The PDK used here is IHP SG13G2 with a modified .lib file: the timing, capacitance and power values were changed, while the .lef, .gds and wire RC files are unchanged. All results below are for the modified .lib, and differ from what the original PDK gives.

### config.mk
export PLATFORM = ihp-sg13g2
export DESIGN_NAME = bit_stuffer
export DESIGN_NICKNAME = d
export VERILOG_FILES = /design/src/rtl/bit_stuffer.sv
export SDC_FILE = /design/constraint.sdc
export NUM_CORES = 1
export LEC_CHECK = 0
export BUFFER_PORTS_ARGS = -buffer_cell sg13g2_buf_2
export CAP_MARGIN = 20
export CORE_AREA = 25 25 88 91
export DETAILED_ROUTE_END_ITERATION = 6
export DIE_AREA = 0 0 113 116
export LIB_FILES = /design/modified/sg13g2_stdcell_typ_1p20V_25C.lib
export PLACE_DENSITY = 0.44
export SETUP_SLACK_MARGIN = 0.4
export SKIP_CTS_REPAIR_TIMING = 1
export SYNTH_ARGS = -nofsm -noshare
export SYNTH_HDL_FRONTEND = slang
export SYNTH_SLANG_ARGS = --single-unit
### constraint.sdc
create_clock -name clk -period 1.7 [get_ports clk]
set_clock_uncertainty 0.2 [all_clocks]
set_input_delay 0.17 -clock clk [delete_from_list [all_inputs] [get_ports clk]]
set_output_delay 0.17 -clock clk [all_outputs]
set_load 0.01 [all_outputs]
### src/rtl/bit_stuffer.sv
// USB transmit bit stuffer: inserts a 0 after RUN_LEN consecutive 1s within a packet and stalls upstream meanwhile.
// Optional BITSTUFF_TAIL_EN: also emit the stuff 0 when a packet ends or changes type right after a full run.
module bit_stuffer #(
    parameter int RUN_LEN = 6,
    parameter int CNT_W   = 4
) (
    input  logic             clk,
    input  logic             rst_b,
    input  logic             bstr_in,
    input  logic [1:0]       bstr_in_ready,
    output logic             bstr_in_pause,
    output logic             bstr_out,
    output logic [1:0]       bstr_out_ready,
    output logic [CNT_W-1:0] stuff_cnt
);

    localparam logic [2:0] RUN = 3'(RUN_LEN);

    logic [2:0] ones_cnt;
    logic [1:0] cur_type;
    logic       in_valid;
    logic       same_pkt;
    logic       at_run;
    logic       stuff;

    always_comb begin
        in_valid = |bstr_in_ready;
        same_pkt = (bstr_in_ready == cur_type);
        at_run   = (ones_cnt == RUN);
`ifdef BITSTUFF_TAIL_EN
        // A full run always gets its 0, even when the packet is over; a waiting new packet is held off.
        stuff         = at_run;
        bstr_in_pause = at_run && in_valid;
`else
        stuff         = at_run && in_valid && same_pkt;
        bstr_in_pause = stuff;
`endif
    end

    always_ff @(posedge clk or negedge rst_b) begin
        if (!rst_b) begin
            bstr_out       <= 1'b0;
            bstr_out_ready <= 2'b00;
            stuff_cnt      <= '0;
            ones_cnt       <= '0;
            cur_type       <= 2'b00;
        end else if (stuff) begin
            bstr_out       <= 1'b0;
            bstr_out_ready <= cur_type;
            ones_cnt       <= '0;
            if (!(&stuff_cnt))
                stuff_cnt <= stuff_cnt + 1'b1;
            // Tail stuff closes the packet so whatever follows is seen as a new one.
            if (!(in_valid && same_pkt))
                cur_type <= 2'b00;
        end else if (in_valid) begin
            bstr_out       <= bstr_in;
            bstr_out_ready <= bstr_in_ready;
            cur_type       <= bstr_in_ready;
            if (!same_pkt) begin
                ones_cnt  <= bstr_in ? 3'd1 : 3'd0;
                stuff_cnt <= '0;
            end else begin
                ones_cnt <= bstr_in ? ones_cnt + 3'd1 : 3'd0;
            end
        end else begin
            bstr_out       <= 1'b0;
            bstr_out_ready <= 2'b00;
            ones_cnt       <= '0;
            cur_type       <= 2'b00;
        end
    end

endmodule

### ihp-sg13g2_excerpts/config.mk
# From ihp-sg13g2/config.mk (excerpt)
# A value set with ?= is a default, which the design's own settings replace.
export DONT_USE_CELLS += \
sg13g2_lgcp_1 \
sg13g2_sighold \
sg13g2_slgcp_1 \
sg13g2_dfrbp_2
export IO_PLACER_V ?= Metal2
export IO_PLACER_H ?= Metal3
export CORE_MARGIN ?= 17.5
export PLACE_DENSITY ?= 0.65
export MIN_ROUTING_LAYER    ?= Metal2
export MAX_ROUTING_LAYER    ?= Metal5
### ihp-sg13g2_excerpts/tech.lef
# From ihp-sg13g2/lef/sg13g2_tech.lef (excerpt)
LAYER Metal2
  TYPE ROUTING ;
  DIRECTION VERTICAL ;
  PITCH 0.48 ;
  WIDTH 0.20 ;
END Metal2
LAYER Metal3
  TYPE ROUTING ;
  DIRECTION HORIZONTAL ;
  PITCH 0.42 ;
  WIDTH 0.20 ;
END Metal3
LAYER Metal4
  TYPE ROUTING ;
  DIRECTION VERTICAL ;
  PITCH 0.48 ;
  WIDTH 0.20 ;
END Metal4
LAYER Metal5
  TYPE ROUTING ;
  DIRECTION HORIZONTAL ;
  PITCH 0.42 ;
  WIDTH 0.20 ;
END Metal5
# From ihp-sg13g2/lef/sg13g2_stdcell.lef (excerpt)
SITE CoreSite
  CLASS CORE ;
  SIZE 0.48 BY 3.78 ;
END CoreSite
### ihp-sg13g2_excerpts/setRC.tcl
# From ihp-sg13g2/setRC.tcl (excerpt)
# kohm/um and pF/um, for estimates until the routed wires are extracted.
set_layer_rc -layer Metal2 -resistance 2.53519E-03 -capacitance 1.69121E-04
set_layer_rc -layer Metal3 -resistance 1.54329E-03 -capacitance 1.82832E-04
set_layer_rc -layer Metal4 -resistance 6.31424E-04 -capacitance 1.66454E-04
set_layer_rc -layer Metal5 -resistance 6.84051E-04 -capacitance 8.57431E-05
set_wire_rc -signal -resistance 2.07259E-03 -capacitance 1.73072E-04
set_wire_rc -clock -resistance 2.48603E-03 -capacitance 1.44812E-04
### ihp-sg13g2_excerpts/modified/cells.lib
/* modified .lib: these are not the original PDK's values */
/* Excerpt of the modified library that the flow read. Cells: for some kinds of gate, the type with
   the most instances after synthesis of run 1. Some cells of the worst setup path after synthesis
   of run 1 are included. Delay tables are given for some arcs of that path, cut to the rows and
   columns near its slews and loads. Where several tables fit an arc's edges, the slowest sets its
   delay; tables that set no delay on this path are left out. The other tables are samples, cut to
   their first index points. Other cells, attributes and tables are omitted. */
/* /design/modified/sg13g2_stdcell_typ_1p20V_25C.lib (modified) */
library (sg13g2_stdcell_typ_1p20V_25C) {
  delay_model : table_lookup;
  capacitive_load_unit (1,pf);
  leakage_power_unit : "1pW";
  time_unit : "1ns";
  voltage_unit : "1V";
  nom_voltage : 1.2;
  power_lut_template (POWER_7x7ds1) {
    variable_1 : input_transition_time;
    variable_2 : total_output_net_capacitance;
  }
  lu_table_template (TIMING_DELAY_7x7ds1) {
    variable_1 : input_net_transition;
    variable_2 : total_output_net_capacitance;
  }
  power_lut_template (passive_POWER_7x1ds1) {
    variable_1 : input_transition_time;
  }
  cell (sg13g2_a21oi_1) {
    area : 9.072;
    cell_leakage_power : 124.78;
    pin (Y) {
      direction : "output";
      function : "!((A1*A2)+B1)";
    }
    pin (A1) {
      direction : "input";
      capacitance : 0.00289336;
    }
    pin (A2) {
      direction : "input";
      capacitance : 0.00292751;
    }
    pin (B1) {
      direction : "input";
      capacitance : 0.00276316;
    }
  }
  cell (sg13g2_a21oi_2) {
    area : 14.5152;
    pin (Y) {
      direction : "output";
      function : "!((A1*A2)+B1)";
      timing () {
        related_pin : "B1";
        timing_sense : negative_unate;
        timing_type : combinational;
        when : "(A1 * !A2)";
        cell_rise (TIMING_DELAY_7x7ds1) {
          index_1 ("0.0186, 0.0966");
          index_2 ("0.001, 0.0468, 0.078");
          values ( \
            "0.0345713, 0.15239, 0.23025", \
            "0.0568067, 0.182693, 0.260753" \
          );
        }
      }
    }
    pin (A1) {
      direction : "input";
      capacitance : 0.00558052;
    }
    pin (A2) {
      direction : "input";
      capacitance : 0.00583707;
    }
    pin (B1) {
      direction : "input";
      capacitance : 0.00541451;
    }
  }
  cell (sg13g2_a221oi_1) {
    area : 14.5152;
    pin (Y) {
      direction : "output";
      function : "!((A1*A2)+(B1*B2)+C1)";
      timing () {
        related_pin : "A2";
        timing_sense : negative_unate;
        timing_type : combinational;
        when : "(A1 * B1 * !B2 * !C1)";
        cell_rise (TIMING_DELAY_7x7ds1) {
          index_1 ("0.0186, 0.0966");
          index_2 ("0.001, 0.0234");
          values ( \
            "0.102014, 0.27372", \
            "0.128044, 0.300831" \
          );
        }
      }
    }
    pin (A1) {
      direction : "input";
      capacitance : 0.00284789;
    }
    pin (A2) {
      direction : "input";
      capacitance : 0.00288237;
    }
    pin (B1) {
      direction : "input";
      capacitance : 0.00280755;
    }
    pin (B2) {
      direction : "input";
      capacitance : 0.00289977;
    }
    pin (C1) {
      direction : "input";
      capacitance : 0.00274166;
    }
  }
  cell (sg13g2_and2_1) {
    area : 9.072;
    cell_leakage_power : 104.584;
    pin (X) {
      direction : "output";
      function : "(A*B)";
      timing () {
        related_pin : "A";
        timing_sense : positive_unate;
        timing_type : combinational;
        cell_rise (TIMING_DELAY_7x7ds1) {
          index_1 ("0.0186, 0.0966, 0.174");
          index_2 ("0.001, 0.0234");
          values ( \
            "0.0629826, 0.128328", \
            "0.0935628, 0.159833", \
            "0.11363, 0.180685" \
          );
        }
      }
    }
    pin (A) {
      direction : "input";
      capacitance : 0.00233916;
    }
    pin (B) {
      direction : "input";
      capacitance : 0.00233323;
    }
  }
  cell (sg13g2_dfrbpq_1) {
    area : 48.9888;
    cell_leakage_power : 525.831;
    pin (Q) {
      direction : "output";
      function : "IQ";
      timing () {
        related_pin : "CLK";
        timing_sense : non_unate;
        timing_type : rising_edge;
        cell_rise (TIMING_DELAY_7x7ds1) {
          index_1 ("0.0186, 0.0966");
          index_2 ("0.001, 0.0234");
          values ( \
            "0.128176, 0.181676", \
            "0.158984, 0.212956" \
          );
        }
      }
    }
    pin (CLK) {
      direction : "input";
      capacitance : 0.00276968;
      internal_power () {
        rise_power (passive_POWER_7x1ds1) {
          index_1 ("0.0186, 0.0966, 0.174");
          values ( \
            "0.0119305, 0.0115133, 0.0115419" \
          );
        }
      }
    }
    pin (D) {
      direction : "input";
      capacitance : 0.00141962;
    }
    pin (RESET_B) {
      direction : "input";
      capacitance : 0.00508666;
    }
    ff (IQ,IQN) {
      clear : "RESET_B'";
      clocked_on : "CLK";
      next_state : "D";
    }
  }
  cell (sg13g2_dlygate4sd2_1) {
    area : 14.5152;
    cell_leakage_power : 158.4;
    pin (X) {
      direction : "output";
      function : "A";
      timing () {
        related_pin : "A";
        timing_sense : positive_unate;
        timing_type : combinational;
        cell_rise (TIMING_DELAY_7x7ds1) {
          index_1 ("0.0186, 0.0966");
          index_2 ("0.001, 0.0234, 0.039");
          values ( \
            "0.151995, 0.213785, 0.253305", \
            "0.185135, 0.246916, 0.286509" \
          );
        }
      }
    }
    pin (A) {
      direction : "input";
      capacitance : 0.00131956;
    }
  }
  cell (sg13g2_inv_1) {
    area : 5.4432;
    cell_leakage_power : 56.7029;
    pin (Y) {
      direction : "output";
      function : "!(A)";
      timing () {
        related_pin : "A";
        timing_sense : negative_unate;
        timing_type : combinational;
        cell_rise (TIMING_DELAY_7x7ds1) {
          index_1 ("0.0186, 0.0966, 0.174");
          index_2 ("0.001, 0.0234");
          values ( \
            "0.0123388, 0.0509381", \
            "0.0239, 0.0764274", \
            "0.0296756, 0.096618" \
          );
        }
      }
    }
    pin (A) {
      direction : "input";
      capacitance : 0.00203589;
    }
  }
  cell (sg13g2_nand2_1) {
    area : 7.2576;
    cell_leakage_power : 44.6851;
    pin (Y) {
      direction : "output";
      function : "!(A*B)";
    }
    pin (A) {
      direction : "input";
      capacitance : 0.00279935;
    }
    pin (B) {
      direction : "input";
      capacitance : 0.00288878;
    }
  }
  cell (sg13g2_nand2_2) {
    area : 10.8864;
    pin (Y) {
      direction : "output";
      function : "!(A*B)";
      timing () {
        related_pin : "A";
        timing_sense : negative_unate;
        timing_type : combinational;
        cell_fall (TIMING_DELAY_7x7ds1) {
          index_1 ("0.0186, 0.0966");
          index_2 ("0.001, 0.0468");
          values ( \
            "0.0174882, 0.0809468", \
            "0.0306584, 0.107028" \
          );
        }
      }
    }
    pin (A) {
      direction : "input";
      capacitance : 0.00542387;
    }
    pin (B) {
      direction : "input";
      capacitance : 0.00554174;
    }
  }
  cell (sg13g2_nor2_1) {
    area : 7.2576;
    cell_leakage_power : 60.5342;
    pin (Y) {
      direction : "output";
      function : "!(A+B)";
      timing () {
        related_pin : "A";
        timing_sense : negative_unate;
        timing_type : combinational;
        cell_rise (TIMING_DELAY_7x7ds1) {
          index_1 ("0.0186, 0.0966");
          index_2 ("0.001, 0.0234, 0.039");
          values ( \
            "0.0260077, 0.107209, 0.162872", \
            "0.0406786, 0.126505, 0.182355" \
          );
        }
      }
      internal_power () {
        related_pin : "B";
        rise_power (POWER_7x7ds1) {
          index_1 ("0.0186, 0.0966, 0.174");
          index_2 ("0.001, 0.0234, 0.039");
          values ( \
            "0.00184645, 0.0021918, 0.00219388", \
            "0.00177749, 0.00198243, 0.00201179", \
            "0.00190487, 0.00196415, 0.00197988" \
          );
        }
      }
    }
    pin (A) {
      direction : "input";
      capacitance : 0.00291905;
    }
    pin (B) {
      direction : "input";
      capacitance : 0.0028023;
    }
  }
  cell (sg13g2_o21ai_1) {
    area : 9.072;
    cell_leakage_power : 84.8488;
    pin (Y) {
      direction : "output";
      function : "!((A1+A2)*B1)";
      timing () {
        related_pin : "A1";
        timing_sense : negative_unate;
        timing_type : combinational;
        cell_rise (TIMING_DELAY_7x7ds1) {
          index_1 ("0.0186, 0.0966, 0.174");
          index_2 ("0.001, 0.0234");
          values ( \
            "0.0461206, 0.154303", \
            "0.0657903, 0.176662", \
            "0.07858, 0.195798" \
          );
        }
      }
      internal_power () {
        related_pin : "B1";
        rise_power (POWER_7x7ds1) {
          index_1 ("0.0186, 0.0966");
          index_2 ("0.001, 0.0234, 0.039");
          values ( \
            "0.00208863, 0.002722, 0.0027126", \
            "0.00189948, 0.00243091, 0.00247898" \
          );
        }
      }
    }
    pin (A1) {
      direction : "input";
      capacitance : 0.00276467;
    }
    pin (A2) {
      direction : "input";
      capacitance : 0.00273929;
    }
    pin (B1) {
      direction : "input";
      capacitance : 0.0026319;
    }
  }
  cell (sg13g2_or2_1) {
    area : 9.072;
    cell_leakage_power : 72.3838;
    pin (X) {
      direction : "output";
      function : "(A+B)";
      timing () {
        related_pin : "A";
        timing_sense : positive_unate;
        timing_type : combinational;
        cell_rise (TIMING_DELAY_7x7ds1) {
          index_1 ("0.0186, 0.0966, 0.174");
          index_2 ("0.001, 0.0234, 0.039");
          values ( \
            "0.040584, 0.0880855, 0.119357", \
            "0.0673419, 0.11522, 0.14653", \
            "0.0845978, 0.133102, 0.164382" \
          );
        }
      }
    }
    pin (A) {
      direction : "input";
      capacitance : 0.00266625;
    }
    pin (B) {
      direction : "input";
      capacitance : 0.00248089;
    }
  }
  cell (sg13g2_xor2_1) {
    area : 14.5152;
    cell_leakage_power : 121.979;
    pin (X) {
      direction : "output";
      function : "(A^B)";
      timing () {
        related_pin : "A";
        timing_sense : positive_unate;
        timing_type : combinational;
        when : "!B";
        cell_fall (TIMING_DELAY_7x7ds1) {
          index_1 ("0.0186, 0.0966, 0.174");
          index_2 ("0.001, 0.0234");
          values ( \
            "0.0745084, 0.126811", \
            "0.0990947, 0.15226", \
            "0.11562, 0.170258" \
          );
        }
      }
    }
    pin (A) {
      direction : "input";
      capacitance : 0.00482603;
    }
    pin (B) {
      direction : "input";
      capacitance : 0.00431391;
    }
  }
}
(results with the modified .lib)
== Word level (Yosys, flattened, before mapping) ==
Cells that the tools add are included.

* Bits in registers: 12
* Logic and storage cells: 34

* Add/sub/neg operators: 2
* Equality and inequality tests: 5
* Multiplexer cells: 15
* Reductions and logical operators: 7

{| class="wikitable"
|+ Operator list
! operator !! count
|-
| $mux 4 || 4
|-
| $mux 3 || 4
|-
| $mux 2 || 4
|-
| $ne 2x2->1 const B || 3
|-
| $add 4x1->4 const B || 1
|-
| $reduce_and 4->1 || 1
|-
| $add 3x1->3 const B || 1
|-
| $eq 3x3->1 const B || 1
|-
| $logic_and 1x1->1 || 3
|-
| $mux 1 || 3
|-
| $reduce_and 3->1 || 1
|-
| $eq 2x2->1 || 1
|-
| $reduce_bool 2->1 || 1
|-
| $reduce_or 2->1 || 1
|}

== Depth between registers and ports, before layout ==
Gate-level depths: netlist of run 1.

* Depth after elaboration: 5
* Mapped depth: 5
* Depth with buffers taken out: 5

== Least setup slack after synthesis of run 1 ==
OpenSTA, ideal clock, no wires.

* Path kind: input to register
* From: input port bstr_in_ready[1]
* To: register stuff_cnt[0]
* Setup time: 0.110 ns
* Data arrival time: 0.499 ns
* Data required time: 1.390 ns
* Slack: 0.891 ns
* Cell stages on the path: 4
* Buffers on the path: 0
* Cell sequence: xor2_1 -> a21oi_2 -> nand2_2 -> a221oi_1

* Word-level cells in the longest chain between the ends: 5
* Elaborated cells between the ends (all ways): 9
* Those cells by class: eq/ne: 3; mux: 1; reduce/logical: 5

{| class="wikitable"
|+ Ends and longest elaborated chain
! element !! line !! source
|-
| from (decl) || 10 || <nowiki>input logic [1:0] bstr_in_ready,</nowiki>
|-
| $reduce_or 2->1 || 27 || <nowiki>in_valid = |bstr_in_ready;</nowiki>
|-
| $logic_and 1x1->1 (2 in series) || 35 || <nowiki>stuff = at_run && in_valid && same_pkt;</nowiki>
|-
| $ne 2x2->1 (no line) or $reduce_bool 2->1 (tied branches) || n/a ||
|-
| $reduce_and 3->1 (no line) || n/a ||
|-
| to (signal assigned) || 52 || <nowiki>stuff_cnt <= stuff_cnt + 1'b1;</nowiki>
|-
| to (decl) || 14 || <nowiki>output logic [CNT_W-1:0] stuff_cnt</nowiki>
|}

Several ways; a longest one is shown, not always the timed one.
A chain may end at the register's enable or synchronous reset.

== Final worst setup path of run 1 ==
* From: register cur_type[1]
* To: output port bstr_in_pause

* Word-level cells in the longest chain between the ends: 2

{| class="wikitable"
|+ Ends and longest elaborated chain
! element !! line !! source
|-
| from (decl) || 20 || <nowiki>logic [1:0] cur_type;</nowiki>
|-
| from (signal assigned) || 59 || <nowiki>cur_type <= bstr_in_ready;</nowiki>
|-
| $eq 2x2->1 || 28 || <nowiki>same_pkt = (bstr_in_ready == cur_type);</nowiki>
|-
| $logic_and 1x1->1 || 35 ||
|-
| to (decl) || 11 || <nowiki>output logic bstr_in_pause,</nowiki>
|}

No other way between the ends.

== The excerpt's cells in the synthesized netlist of run 1 ==
{| class="wikitable"
|+ Cells by type
! library cell !! count !! total area (um^2)
|-
| dfrbpq_1 || 12 || 587.9
|-
| nor2_1 || 7 || 50.8
|-
| o21ai_1 || 6 || 54.4
|-
| a21oi_1 || 5 || 45.4
|-
| nand2_1 || 5 || 36.3
|-
| inv_1 || 5 || 27.2
|-
| a221oi_1 || 3 || 43.5
|-
| or2_1 || 2 || 18.1
|-
| a21oi_2 || 1 || 14.5
|-
| dlygate4sd2_1 || 1 || 14.5
|-
| xor2_1 || 1 || 14.5
|-
| nand2_2 || 1 || 10.9
|-
| and2_1 || 1 || 9.1
|-
| types not in the excerpt (7) || 8 || 81.6
|-
| all cells || 58 || 1008.8
|}

== Worst setup path after synthesis of run 1, arc by arc ==
OpenSTA, ideal clock, no wires.

* Path kind: input to register
* Input arrival: 0.1700 ns

{| class="wikitable"
|+ Arcs
! library cell !! arc !! edge in and out !! input slew (ns) !! load (pF) !! cell delay (ns) !! arrival at the output (ns)
|-
| xor2_1 || A->X || fall->fall || 0.0000 || 0.0082 || 0.0854 || 0.2554
|-
| a21oi_2 || B1->Y || fall->rise || 0.0592 || 0.0189 || 0.0937 || 0.3492
|-
| nand2_2 || A->Y || rise->fall || 0.0926 || 0.0075 || 0.0408 || 0.3900
|-
| a221oi_1 || A2->Y || fall->rise || 0.0301 || 0.0014 || 0.1090 || 0.4990
|}

* Data arrival time: 0.4990 ns
* Data required time: 1.3901 ns
* Slack: 0.8912 ns

(results with the modified .lib)
==> results_dict.tcl, run 1 <==
set metrics [dict create \
    setup_viol 0 \
    wl_metal4_um 9 \
    syn_nets 63 \
    layout-drive-gt1-share_pct 23.7 \
    maxSlewViolCount 0 \
    crit_type "reg2out" \
    rows 17 \
    start_util_pct 25.2 \
    critical_path_arrival_ns 0.65 \
    clkTransAtPathRegs_ns 0.06 \
    hold_path_class "in2reg" \
    netlist_area_um2 1010 \
    period_minus_slack_ns 1.02 \
    internal_power_mw 0.455 \
    die_h_um 116 \
    power.clock.fraction_pct 15.2 \
    cts_tree "done" \
    crit_path_end_kind "primary output" \
    yosysWarnings 1 \
    dp_hpwl_mm 1.38 \
    grt_pass1_vias 458 \
    cellPowerDensity_nw_per_um2 441 \
    tightest_slew_ns 0.210 \
    path_buf_inv 2 \
    cp_data_required_time_ns 1.33 \
    clock_latency_ns 0.15 \
    grt_setup_unrepaired "false" \
    die_w_um 113 \
    cp_cell_sequence "xor2_1 > a21oi_2 > nand2_2 > inv_1 > buf_2" \
    diodes 0 \
    power_switching_mw 0.0716 \
    synth_flop_cell "dfrbpq_1" \
    portBuffers 12 \
    grt_max_degree 9 \
    max_slew_margin_pct 91.6 \
    cts.sinks 12 \
    syn_inst 58 \
    p_sw_share_pct 13.6 \
    cts_made_buffers 3 \
    routedWlPerCell_um 22.6 \
    synth.yosys.seq_area_share_pct 58.3 \
    synth.distinct_cells 20 \
    multiInputGateArea_um2 372 \
    num_vias 449 \
    syn2layout_area_growth_pct 18.5 \
    power_frac_seq_pct 79.3 \
    max_cap_violations 0 \
    n_fill_cell 274 \
    die-area_um2 13100 \
    gp_congestion 0.461 \
    root_buffer "buf_2" \
    drcViolationCount 0 \
    crit_fanout 6 \
    crit_path_top_delay_cell "dfrbpq_1" \
    syn_area_per_cell_um2 17.4 \
    overflow 0 \
    postRouteAntennaNets 0 \
    gr-usage-all-layers_pct 1.91 \
    drt-vias-per-instance 5.91 \
    pre_cts_ws_ns 0.721 \
    nWellTaps 0 \
    fin_ws_ns 0.678 \
    status "finished, final reports clean" \
    p_leak_nw 153 \
    p_comb_share_pct 5.5 \
    final.setup.tns_ns 0 \
    grt_first_pass_wirelength_mm 2.76 \
    critPathTopFamily "flip-flops" \
    slowest_delay_ns 0.16 \
    io_pins 13 \
    start_kind "register" \
    regArea_um2 588 \
    cts_htree_levels 1 \
    place_area_um2 1100 \
    clk_path_buf_depth 2 \
    route.metal3.wl_um 681 \
    fmax_mhz 979 \
    nets 83 \
    ir_worst_vdd_v 0.00278 \
    metal2_length_mm 1.03 \
    placeableCoreArea_um2 4010 \
    drtIter0Drc 38 \
    antenna_found_initial 0 \
    drt_pre_antenna_iters 4 \
    drt-total-wl_mm 1.72 \
    final.period_utilization_pct 60.1 \
    fin_area_um2 1200 \
    drv_fanout 0 \
    ys_ff_latch 12 \
    hold_violations 0 \
]
power by group through the flow:
stage / logic [mW] / clock network (mW) / registers (mW)
2_1_floorplan: 0.0121 / 0 / 0.425
3_3_place_gp: 0.0252 / 0 / 0.424
3_5_place_dp: 0.0252 / 0 / 0.424
4_1_cts: 0.0252 / 0.0834 / 0.418
5_1_grt: 0.0329 / 0.0929 / 0.417
6_report: 0.0289 / 0.0801 / 0.418
synthesized netlist by cell type (2+ instances only):
master,n,area (µm²)
dfrbpq_1,12,588
nand2_1,5,36.3
nor2_1,7,50.8
or2_1,2,18.1
inv_1,5,27.2
o21ai_1,6,54.4
a221oi_1,3,43.5
nand3_1,2,18.1
a21oi_1,5,45.4
layout by cell type, fill, tap and decap left out, drive strengths merged, types with 2 or more instances in the layout:
cell	n
nor2	7
a221oi	3
a21oi	6
dlygate4sd3	4
or2	2
dfrbpq	12
nand2	6
buf	16
nor3	2
nand3	2
inv	5
o21ai	6
tightest hold or removal path, stage by stage:
cell and delay, ns:
buf_2 0.07, o21ai_1 0.09, nor2b_1 0.02
area by class of cell:
type / instances / area share, %
Multi-Input combinational cell: 39 / 31.1
Inverter: 5 / 2.28
Clock buffer: 3 / 2.28
Sequential cell: 12 / 49.2
Timing Repair Buffer: 17 / 15.2
kinds of logic (layout without fill, tap and decap cells):
| kind of cell | after synthesis | in the layout | synth area share, % |
|---|---|---|---|
| xor+xnor | 1 | 1 | 1.44 |
| flops | 12 | 12 | 58.3 |
| simple gates | 23 | 23 | 19.8 |
| compound gates | 15 | 15 | 15.6 |
| buf+inv | 7 | 25 | 4.86 |
state kept, by name, indices dropped and copies added (netlist names):
name	cells
cur_type	2
stuff_cnt	4
bstr_out_ready	2
ones_cnt	3
bstr_out	1
final timing paths:
| check | depth (start not counted) | slack [ns] | endpoint | startpoint |
|---|---|---|---|---|
| setup / recovery | 5 | 0.68 | bstr_in_pause | cur_type[1]$_DFFE_PN0P_ |
| hold / removal | 3 | 0.02 | ones_cnt[0]$_DFF_PN0_ | bstr_in_ready[1] |
| min in group asynchronous | 2 | 0.32 | cur_type[0]$_DFFE_PN0P_ | rst_b |
| max in group asynchronous | 3 | 0.72 | ones_cnt[1]$_DFF_PN0_ | rst_b |
| hold reg to reg | 2 | 0.05 | ones_cnt[2]$_DFF_PN0_ | ones_cnt[1]$_DFF_PN0_ |
| setup reg to reg | 4 | 0.87 | stuff_cnt[1]$_DFFE_PN0P_ | ones_cnt[2]$_DFF_PN0_ |
metal layers:
metal | share of wire, % | track usage [%]
Metal2 | 60 | 5.13
Metal3 | 40 | 2.74
Metal4 | 0.52 | 0
Metal5 | 0 | 0
stage by stage:
step / power (mW) / std cells / hold WS, ns / utilization (%)
floorplan: 0.437 / 58 / -0.00357 / -
global placement: 0.450 / 69 / 0.0426 / 27.5
detailed placement: 0.449 / 69 / 0.0417 / 27.5
CTS: 0.526 / 72 / -0.0802 / 28.2
global route: 0.543 / 76 / 0.0305 / 29.8
finish: 0.527 / 76 / 0.0219 / 29.8
No activity file was read; power rests on OpenSTA's default activity.
==> run 2: changes to the inputs <==
--- a/config.mk
+++ b/config.mk
@@ -5,13 +5,14 @@
 export SDC_FILE = /design/constraint.sdc
 export NUM_CORES = 1
 export LEC_CHECK = 0
+export ABC_AREA = 1
 export BUFFER_PORTS_ARGS = -buffer_cell sg13g2_buf_2
 export CAP_MARGIN = 20
 export CORE_AREA = 25 25 88 91
 export DETAILED_ROUTE_END_ITERATION = 6
 export DIE_AREA = 0 0 113 116
 export LIB_FILES = /design/modified/sg13g2_stdcell_typ_1p20V_25C.lib
-export PLACE_DENSITY = 0.44
+export PLACE_DENSITY = 0.46
 export SETUP_SLACK_MARGIN = 0.4
 export SKIP_CTS_REPAIR_TIMING = 1
 export SYNTH_ARGS = -nofsm -noshare
==> constraint.sdc (replaced) <==
create_clock -name clk -period 0.8 [get_ports clk]
set_clock_uncertainty 0.2 [all_clocks]
set_input_delay 0.08 -clock clk [delete_from_list [all_inputs] [get_ports clk]]
set_output_delay 0.08 -clock clk [all_outputs]
set_load 0.01 [all_outputs]
(results with the modified .lib)
==> results_dict.tcl, run 2 <==
set metrics [dict create \
    cts_made_buffers 3 \
    p_leak_nw 142 \
    yosys.area.top_type "dfrbpq_1" \
    postRouteAntennaNets 0 \
    dp_hpwl_mm 1.34 \
    period_minus_slack_ns 0.855 \
    final.period_utilization_pct 107 \
    die_h_um 116 \
    die-area_um2 13100 \
    cts_tree "done" \
    synth_flop_cell "dfrbpq_1" \
    regMostFlops "stuff_cnt" \
    io_pins 13 \
    drtIter0Drc 37 \
    final_common_cell "buf_1" \
    num_vias 439 \
    drt-total-wl_mm 1.89 \
    fmax_mhz 1170 \
    max_slew_margin_pct 96.6 \
    max_cap_violations 0 \
    hold_path_class "in2reg" \
    maxSlewViolCount 0 \
    diodes 0 \
    start_kind "register" \
    syn_inst 60 \
    antenna_found_initial 0 \
    drt-vias-per-instance 4.99 \
    yosysWarnings 1 \
    tightest_slew_ns 0.0852 \
    endpoint "bstr_in_pause" \
    r2r-end "stuff_cnt[1]$_DFFE_PN0P_" \
    crit_start "ones_cnt[2]$_DFF_PN0_" \
    violations "hold timing, setup timing" \
    pre_cts_ws_ns 0.0599 \
    multiInputGateArea_um2 423 \
    status "finished, violations left" \
    gp_congestion 0.468 \
    overflow 0 \
    reg2reg_depth 7 \
    clk_path_buf_depth 2 \
    synth_top_area_share_pct 57.2 \
    clkTransAtPathRegs_ns 0.06 \
    min_from "bstr_in_ready[1]" \
    cts_htree_levels 1 \
    routedWlPerCell_um 21.4 \
    r2r_start "ones_cnt[2]$_DFF_PN0_" \
    slowest_delay_ns 0.17 \
    whs_ns -0.177 \
    grt_pass1_vias 472 \
    nets 94 \
    syn_area_per_cell_um2 17.1 \
    final_cell_mix "buf_1 (14), nand2_1 (13), buf_2 (9)" \
    root_buffer "buf_2" \
    fin_ws_ns -0.0550 \
    place_area_um2 1160 \
    setup_viol 1 \
    drcViolationCount 0 \
    synth.area.top_cells "dfrbpq_1 (57%), nand2_1 (11%), nand2_2 (4.2%)" \
    cts.sinks 12 \
    yosysMostFrequentCell "nand2_1" \
    critical_path_arrival_ns 0.58 \
    grt_max_degree 8 \
    syn_nets 65 \
    fin_area_um2 1430 \
    cp_data_required_time_ns 0.52 \
    final.setup.tns_ns -0.0550 \
    regArea_um2 602 \
    ff2ff_setup_slack_ns 0.01 \
    n_fill_cell 268 \
    synth.yosys.seq_area_share_pct 57.2 \
    layout-drive-gt1-share_pct 47.7 \
    gr-usage-all-layers_pct 2.10 \
    die_w_um 113 \
    crit_type "reg2out" \
    ys_ff_latch 12 \
    placeableCoreArea_um2 4010 \
    grt_first_pass_wirelength_mm 2.97 \
    largest_reg_flops 4 \
    cp_cell_sequence "nand2_2 > nor3_2 > inv_2 > nor2_2 > buf_8" \
    cellPowerDensity_nw_per_um2 803 \
    nWellTaps 0 \
    drv_fanout 0 \
    clock_latency_ns 0.15 \
    synth.distinct_cells 16 \
    reg.largest.list "stuff_cnt x4, ones_cnt x3" \
    syn2layout_area_growth_pct 39.0 \
    drt_pre_antenna_iters 4 \
    grt_setup_unrepaired "true" \
    netlist_area_um2 1030 \
    portBuffers 12 \
    hold_violations 20 \
    ir_worst_vdd_v 0.00468 \
    start_util_pct 25.6 \
    crit_path_end_kind "primary output" \
    crit_path_top_delay_cell "dfrbpq_2" \
    synth_common_cells "nand2_1 (16), dfrbpq_1 (12), nand2_2 (4), nand3_1 (4)" \
    crit_fanout 5 \
    rows 17 \
]
[run 2: cell count changes after synthesis, moves of 3 or more]
cell / before / now
a21oi_1: 5 / 0
a221oi_1: 3 / 0
inv_1: 5 / 2
inv_2: 0 / 3
nand2_1: 5 / 16
nand2_2: 1 / 4
nor2_1: 7 / 2
o21ai_1: 6 / 0
[run 2: logic make-up after synthesis]
group	after synthesis	synth area share, %
AND/OR/NAND/NOR	36	30.4
buffers and inverters	7	5.30
XOR/XNOR	5	7.07
flip-flops	12	57.2
[run 2: worst max-delay path: cells and delay by family, from the launching register on]
kind                   cells  cell delay, ns
and+or+nand+nor            3            0.15
DFF                        1            0.17
buffers and inverters      2            0.10
[run 2: final cells by class]
type / instances / area share (%)
Timing Repair Buffer: 26 / 23.5
Inverter: 5 / 2.29
Clock buffer: 4 / 2.41
Sequential cell: 12 / 42.2
Multi-Input combinational cell: 41 / 29.6
[run 2: how the worst min path moves through the flow]
| stage | to | slack, ns | cells after the start |
|---|---|---|---|
| final | bstr_out_ready[1]$_DFF_PN0_ | -0.18 | 1 |
| after global routing | bstr_out_ready[0]$_DFF_PN0_ | -0.19 | 1 |
| after CTS | bstr_out_ready[0]$_DFF_PN0_ | -0.18 | 1 |
| after detailed placement | cur_type[0]$_DFFE_PN0P_ | -0.01 | 1 |
| after global placement | cur_type[1]$_DFFE_PN0P_ | -0.02 | 1 |
| after floorplan | bstr_out_ready[0]$_DFF_PN0_ | -0.09 | 0 |
[run 2: through the flow]
stage	cells	util (%)	hold slack (ns)	total power, mW
floorplan	60	-	-0.0936	0.929
global placement	71	28.9	-0.0169	0.958
detailed placement	71	28.9	-0.0146	0.958
CTS	75	29.7	-0.183	1.14
global route	88	35.6	-0.190	1.18
finish	88	35.6	-0.177	1.15
[run 2: per-layer routing]
metal	GRT usage (%)	vias to the layer above	routed length, µm
Metal5	0	-	0
Metal4	0	0	0
Metal3	3.33	0	771
Metal2	5.24	190	1110
Metal1	-	249	-
[run 2: where the power goes]
part           switching [mW]  internal, mW
Combinational          0.0368        0.0302
Sequential            0.00591         0.886
Clock                   0.118        0.0694
Total                   0.161         0.985
